$ cat config.mk
export PLATFORM = ihp-sg13g2
export DESIGN_NAME = fpga_cfg_loader
export DESIGN_NICKNAME = d
export VERILOG_FILES = /design/src/rtl/fpga_cfg_loader.sv
export SDC_FILE = /design/constraint.sdc
export NUM_CORES = 2
export LEC_CHECK = 0
export BUFFER_PORTS_ARGS = -buffer_cell sg13g2_buf_4
export CORE_ASPECT_RATIO = 2
export CORE_MARGIN = 20
export CORE_UTILIZATION = 50
export DETAILED_ROUTE_END_ITERATION = 16
export PLACE_DENSITY = 0.75
export SYNTH_ARGS = -nofsm -noshare
export SYNTH_HDL_FRONTEND = slang
export SYNTH_SLANG_ARGS = --single-unit
$ cat constraint.sdc
create_clock -name clk -period 1.48 [get_ports clk]
set_clock_uncertainty 0.2 [all_clocks]
set_input_delay 0.222 -clock clk [delete_from_list [all_inputs] [get_ports clk]]
set_output_delay 0.222 -clock clk [all_outputs]
set_load 0.05 [all_outputs]
$ cat src/rtl/fpga_cfg_loader.sv
// rtl/fpga_cfg_loader.sv - serial configuration loader for the 3x3 fpga fabric
//
// Purpose: shifts in one config bit per cfg_valid/cfg_ready handshake, MSB
// first, and checks a trailing even-parity bit. It then commits the payload
// onto the parallel config buses in a single cycle. The fabric is held
// disabled while a load runs and after a failed load.
//
// Ports:
//   clk, reset            clock; synchronous active-low reset
//   cfg_start             begin a load (honoured in IDLE only)
//   cfg_din, cfg_valid    serial bit and its qualifier
//   cfg_ready             loader accepts a bit this cycle
//   cfg_busy              load in progress (SHIFT/PARITY/COMMIT)
//   cfg_done, cfg_err     one-cycle result pulses
//   fabric_en             config outputs hold a valid configuration
//   iostream .. sbstream  committed configuration buses
module fpga_cfg_loader #(
   parameter int IO_W   = 20,
   parameter int CB1_W  = 300,
   parameter int CBLR_W = 120,
   parameter int MUX_W  = 9,
   parameter int LUT_W  = 144,
   parameter int SB_W   = 240
) (
   input  logic              clk,
   input  logic              reset,
   input  logic              cfg_start,
   input  logic              cfg_din,
   input  logic              cfg_valid,
   output logic              cfg_ready,
   output logic              cfg_busy,
   output logic              cfg_done,
   output logic              cfg_err,
   output logic              fabric_en,
   output logic [IO_W-1:0]   iostream,
   output logic [CB1_W-1:0]  cbstream1,
   output logic [CBLR_W-1:0] cbstreamleft_or_right,
   output logic [MUX_W-1:0]  clb_mux_sel,
   output logic [LUT_W-1:0]  bitstream,
   output logic [SB_W-1:0]   sbstream
);

   localparam int TOTAL_BITS = IO_W + CB1_W + CBLR_W + MUX_W + LUT_W + SB_W;
   localparam int CNT_W      = $clog2(TOTAL_BITS);
   localparam logic [CNT_W-1:0] LAST_IDX = CNT_W'(TOTAL_BITS - 1);

   typedef enum logic [1:0] {
      S_IDLE   = 2'd0,
      S_SHIFT  = 2'd1,
      S_PARITY = 2'd2,
      S_COMMIT = 2'd3
   } state_t;

   state_t                  state_q, state_d;
   logic [CNT_W-1:0]        cnt_q, cnt_d;
   logic                    acc_q, acc_d;
   logic                    cmp_q, cmp_d;
   logic [TOTAL_BITS-1:0]   shadow_q, shadow_d;
   logic [TOTAL_BITS-1:0]   cfg_q, cfg_d;
   logic                    fabric_en_q, fabric_en_d;
   logic                    done_q, done_d;
   logic                    err_q, err_d;
   logic                    xfer;

   assign cfg_ready = (state_q == S_SHIFT) || (state_q == S_PARITY);
   assign cfg_busy  = (state_q != S_IDLE);
   assign xfer      = cfg_valid && cfg_ready;

   always_comb begin
      state_d     = state_q;
      cnt_d       = cnt_q;
      acc_d       = acc_q;
      cmp_d       = cmp_q;
      shadow_d    = shadow_q;
      cfg_d       = cfg_q;
      fabric_en_d = fabric_en_q;
      done_d      = 1'b0;
      err_d       = 1'b0;
      case (state_q)
         S_IDLE: begin
            if (cfg_start) begin
               state_d     = S_SHIFT;
               cnt_d       = '0;
               acc_d       = 1'b0;
               fabric_en_d = 1'b0;
            end
         end
         S_SHIFT: begin
            if (xfer) begin
               shadow_d = {shadow_q[TOTAL_BITS-2:0], cfg_din};
               acc_d    = acc_q ^ cfg_din;
               cnt_d    = cnt_q + CNT_W'(1);
               if (cnt_q == LAST_IDX) begin
                  state_d = S_PARITY;
               end
            end
         end
         S_PARITY: begin
            if (xfer) begin
               cmp_d   = (cfg_din == acc_q);
               state_d = S_COMMIT;
            end
         end
         S_COMMIT: begin
            // Whole payload lands in one edge so the fabric never sees a
            // partially updated configuration.
            if (cmp_q) begin
               cfg_d       = shadow_q;
               done_d      = 1'b1;
               fabric_en_d = 1'b1;
            end else begin
               err_d = 1'b1;
            end
            state_d = S_IDLE;
         end
         default: state_d = S_IDLE;
      endcase
   end

   always_ff @(posedge clk) begin
      if (!reset) begin
         state_q     <= S_IDLE;
         cnt_q       <= '0;
         acc_q       <= 1'b0;
         cmp_q       <= 1'b0;
         shadow_q    <= '0;
         cfg_q       <= '0;
         fabric_en_q <= 1'b0;
         done_q      <= 1'b0;
         err_q       <= 1'b0;
      end else begin
         state_q     <= state_d;
         cnt_q       <= cnt_d;
         acc_q       <= acc_d;
         cmp_q       <= cmp_d;
         shadow_q    <= shadow_d;
         cfg_q       <= cfg_d;
         fabric_en_q <= fabric_en_d;
         done_q      <= done_d;
         err_q       <= err_d;
      end
   end

   assign cfg_done  = done_q;
   assign cfg_err   = err_q;
   assign fabric_en = fabric_en_q;

   // Payload is {sb, lut, mux, cblr, cb1, io}; iostream occupies the LSBs.
   assign iostream              = cfg_q[0 +: IO_W];
   assign cbstream1             = cfg_q[IO_W +: CB1_W];
   assign cbstreamleft_or_right = cfg_q[IO_W+CB1_W +: CBLR_W];
   assign clb_mux_sel           = cfg_q[IO_W+CB1_W+CBLR_W +: MUX_W];
   assign bitstream             = cfg_q[IO_W+CB1_W+CBLR_W+MUX_W +: LUT_W];
   assign sbstream              = cfg_q[IO_W+CB1_W+CBLR_W+MUX_W+LUT_W +: SB_W];

endmodule

---- Yosys cells after proc, flatten, opt, wreduce, memory -nomap -nowiden ----
Cells that the tools add are included.
storage, ports and cells
  register bits after elaboration ......... 1683
  output and inout port bits .............. 838
cells by class
  add/subtract/negate cells ............... 1
  eq/ne operators ......................... 10
  muxes and demuxes ....................... 15
  bitwise operators ....................... 1
  reductions and logical operators ........ 13
operators with widths
  kind                                                                      number
  10-bit 2-to-1 mux                                                         2
  10-bit one-hot mux with 2 select lines                                    1
  10-bit by 1-bit adder with 10-bit output (second input constant)          1
  10-bit equality test (second input constant)                              1
  2-bit 2-to-1 mux                                                          4
  2-bit inequality test (second input constant)                             4
  2-bit one-hot mux with 4 select lines                                     1
  2-bit AND reduction                                                       4
  3-bit AND reduction                                                       2
  2-bit nonzero test                                                        3
  1-bit 2-to-1 mux                                                          5
  2-bit equality test (second input constant)                               2
  1-bit one-hot mux with 2 select lines                                     2
  4-bit AND reduction                                                       1
  2-bit by 1-bit equality test with 1-bit output (second input constant)    1
  2-bit logical NOT                                                         1
  2-bit by 1-bit inequality test with 1-bit output (second input constant)  1
  1-bit equality test                                                       1
  1-bit logical AND                                                         1
  1-bit logical OR                                                          1
  1-bit XOR                                                                 1

---- Depth between registers and ports, before layout ----
  depth after elaboration ................. 5
  mapped depth ............................ 9

---- Worst setup path before layout ----
OpenSTA, ideal clock, no wires.
  kind .................................... reg2reg
  start point ............................. register state_q[0]
  end point ............................... register cfg_q[433]
  setup time .............................. 0.117 ns
  data arrival time ....................... 0.953 ns
  required time ........................... 1.163 ns
  path slack .............................. 0.210 ns
  stages on the path, launching flop included .. 9
  buffers on the path ..................... 5
  clock period less this slack ............ 1.270 ns
  path through ............................ dfrbpq_1 buf_8 nand3_1 buf_4 buf_16 buf_16 buf_16 mux2_1 and2_1
between the ends
  word-level cells in the longest chain between the ends .. 2
ends and longest elaborated chain
  item                                  line  RTL
  from (decl)                           54    state_t state_q, state_d;
  from (signal assigned)                132   state_q <= state_d;
  2-bit equality test                   79    case (state_q)
  2-bit AND reduction (no source line)  -
  to (signal assigned)                  137   cfg_q <= cfg_d;
  to (decl)                             59    logic [TOTAL_BITS-1:0] cfg_q, cfg_d;
No other way between the ends.
A chain may end at the register's enable or synchronous reset.

---- Worst setup path in the final report ----
  start point ............................. input port cfg_valid
  end point ............................... register shadow_q[89]
between the ends
  word-level cells in the longest chain between the ends .. 2
ends and longest elaborated chain
  item                                  line  RTL
  from (decl)                           29    input logic cfg_valid,
  1-bit logical AND                     67    assign xfer = cfg_valid && cfg_ready;
  2-bit AND reduction (no source line)  -
  to (signal assigned)                  136   shadow_q <= shadow_d;
  to (decl)                             58    logic [TOTAL_BITS-1:0] shadow_q, shadow_d;
No other way between the ends.

==> impl_results.md <==
* DRT Wirelength at 290400 µm
* HP Class: flop to flop
* Vias per cell at 5.333
* Seq pwr share at 59.1%
* Starting Density at 50.34%
* Finished Layout Cells at 9661
* Worst Hold Depth at 2
* P_int at 88.81 mW
* HP Start: shadow_q[176]$_SDFFE_PN0P_
* Area growth from synthesis to layout at 30.40%
* Worst reg-to-reg setup slack at -0.02 ns
* Core footprint at 267500 µm²
* Worst Path Required at 1.55 ns
* H-Tree Depth at 5
* Clk pwr share at 38.1%
* Layout Utilization at 65.64%
* Synthesized area at 134700 µm²
* Top-area cell type share of the netlist area at 61.22%
* Routed Antenna Nets at 0
* Placed Cells at 9354
* I/O pin total at 843
* Data arrival, critical path at 1.61 ns
* Failing checks: negative setup slack
* Cts bufs inserted at 252
* Grt ovf at 0
* Routed vias at 51520
* Overall routing resource usage at 11.56%
* Post-DR wirelength/cell at 30.06 µm
* Power, Total at 104.2 mW
* DR DRC count at 0
* Post-synthesis instance total at 6448
* Largest net degree at the start of global routing at 9
* FF-to-FF End: shadow_q[137]$_SDFFE_PN0P_
* Setup crit end kind: flop
* Syn. warnings at 1
* Fin crit period at 1.538 ns
* Least-Margin Pin Slew at 0.2234 ns
* Hold Fails Final Rpt at 0
* FF-to-FF Start: state_q[0]$_SDFFE_PN0P_
* CP max FO at 8
* Combinational share of power at 2.8%
* Synth area leader: dfrbpq_1
* Mean post-synth cell area at 20.89 µm²
* Pins over their slew limit at 0
* FF+latch count, synth at 1683
* Die area at 315000 µm²
* Share of cells above drive strength 1 at 18.57%
* Antenna violations before repair at 0
* Drt pass-1 iters at 5
* Tcrit/Tclk final at 103.9%
* CTS clk-pin slew, worst paths at 0.02 ns
* Die Wd at 407.0 µm
* Largest cells by area after synthesis: dfrbpq_1 61%, mux2_1 11%, nand2_1 9.0%
* Vias in the first global route at 52810
* Sw Share at 14.79%
* # nets final at 9654
* Fmax achieved at 650.3 MHz
* N_taps at 0
* Initial detailed-routing violation count at 2545
* Worst r2r path cells at 10
* Critical path class: input port to flop
* Yosys cell types at 30
* I/O Buffers at 842
* Max-fanout violation count at 0
* Count leader, synth: dfrbpq_1
* Switching power at 15.42 mW
* Pwr per Cell Area at 593.6 nW/µm²
* Clock Sinks at 1683
* Ys flop type: dfrbpq_1
* Clock Latency Late Sink at 0.40 ns
* Leak at 7180 nW
* Unrepaired setup endpoints after global routing: true
* Worst ir drop on vdd at 0.01454 V
* Synth cell count leaders: 1683 x dfrbpq_1, 1672 x nand2_1, 841 x a21oi_1
* Die Y at 773.9 µm
* Status: finished, violations left
* Hold Path Sink: shadow_q[177]$_SDFFE_PN0P_
* Worst setup margin at -0.05779 ns
* CTS root buf: buf_16
* Hold_ws at 0.1023 ns
* Final Wtd Congestion at 0.6265
* Max-slew headroom at 91.09%
* First-pass GRT wire length at 425500 µm
* CTS Buffer Depth at 4
* Final HPWL DP at 231700 µm
* Startpoint Class: input port
* Antenna Cells at 0
* CTS tree: built
* Final setup violation count at 321
* Register area share after synthesis at 61.22%
* Max-cap viol count at 0
* Row cnt at 193
[worst max path at each step]
stage                                 start                         end  slack, ns  depth (start not counted)
floorplan           state_q[0]$_SDFFE_PN0P_     cfg_q[433]$_SDFFE_PN0P_       0.21                          8
global placement                  cfg_valid   shadow_q[98]$_SDFFE_PN0P_      -0.04                          9
detailed placement                cfg_valid  shadow_q[614]$_SDFFE_PN0P_      -0.30                          9
CTS                 state_q[1]$_SDFFE_PN0P_                   cfg_ready      -0.19                          4
global route        state_q[0]$_SDFFE_PN0P_                   cfg_ready      -0.18                          3
finish                            cfg_valid   shadow_q[89]$_SDFFE_PN0P_      -0.06                         12
[cell type report]
class	instances	area [µm²]
Tie cell	1683	12210
Multi-Input combinational cell	4248	43780
Sequential cell	1683	82450
Fill cell	12030	91930
Inverter	11	68.95
Timing Repair Buffer	1770	25030
Clock buffer	266	12070
[flip-flops by register name, indices dropped and copies added, names as in the netlist]
| name | count |
|---|---|
| cmp_q | 1 |
| state_q | 2 |
| cfg_err | 1 |
| cfg_done | 1 |
| acc_q | 1 |
| cfg_q | 833 |
| shadow_q | 833 |
| fabric_en | 1 |
| cnt_q | 10 |
[worst max-delay path, cell delays in order]
cell	delay, ns
dlygate4sd3_1	0.37
buf_4	0.11
inv_2	0.05
nor3_2	0.16
buf_8	0.14
buf_8	0.08
buf_16	0.07
buf_16	0.08
buf_16	0.08
buf_4	0.10
nand2_1	0.07
a21oi_1	0.08
[per-stage QoR]
step	setup WS [ns]	setup TNS (ns)	area, µm²
after floorplan	0.2101	0	146900
final	-0.05779	-4.675	175600
after global placement	-0.03939	-0.5306	159800
after global routing	-0.1838	-84.42	175600
after CTS	-0.1950	-1.840	174200
after detailed placement	-0.2962	-29.16	159900
[cells in the final DEF, fill, tap and decap left out, drive strengths merged, types with 5 or more instances in the layout]
cell and n:
a21oi 841, a22oi 5, and2 835, buf 2032, dfrbpq 1683, inv 11
mux2 834, nand2 1672, nand3 9, nand3b 5, nor2 12, o21ai 8
tiehi 1683
[logic make-up after synthesis]
logic type             synth area share, %
buffers and inverters                6.722
multiplexers                         11.24
flip-flops                           61.22
other                             0.005389
AND/OR/NAND/NOR                      14.99
XOR/XNOR                           0.02156
AO/OA/AOI/OAI                        5.797
[layer usage]
| metal | share of wire (%) | wire length (µm) | track usage, % |
|---|---|---|---|
| Metal2 | 56 | 163800 | 30.17 |
| Metal3 | 42 | 120600 | 17.11 |
| Metal4 | 2.1 | 6025 | 0.2111 |
| Metal5 | 0 | 0 | 0 |
[power groups by stage]
stage	Combinational [mW]	Clock, mW	Sequential, mW
final	2.91	39.7	61.6
after global routing	3.20	41.4	61.6
after CTS	2.68	39.8	61.6
after detailed placement	2.38	0	62.1
after global placement	2.35	0	62.1
after floorplan	1.83	0	62.1
[what timing repair did]
action | 4_1_cts | 5_1_grt
setup endpoints to repair | 449 | 1495
hold buffers | 4 | 0
pin swaps | 5 | 4
setup buffers | 29 | 11
endpoints found under the hold margin | 62 | 0
resized for setup | 288 | 208
(Power assumes the default switching activity.)
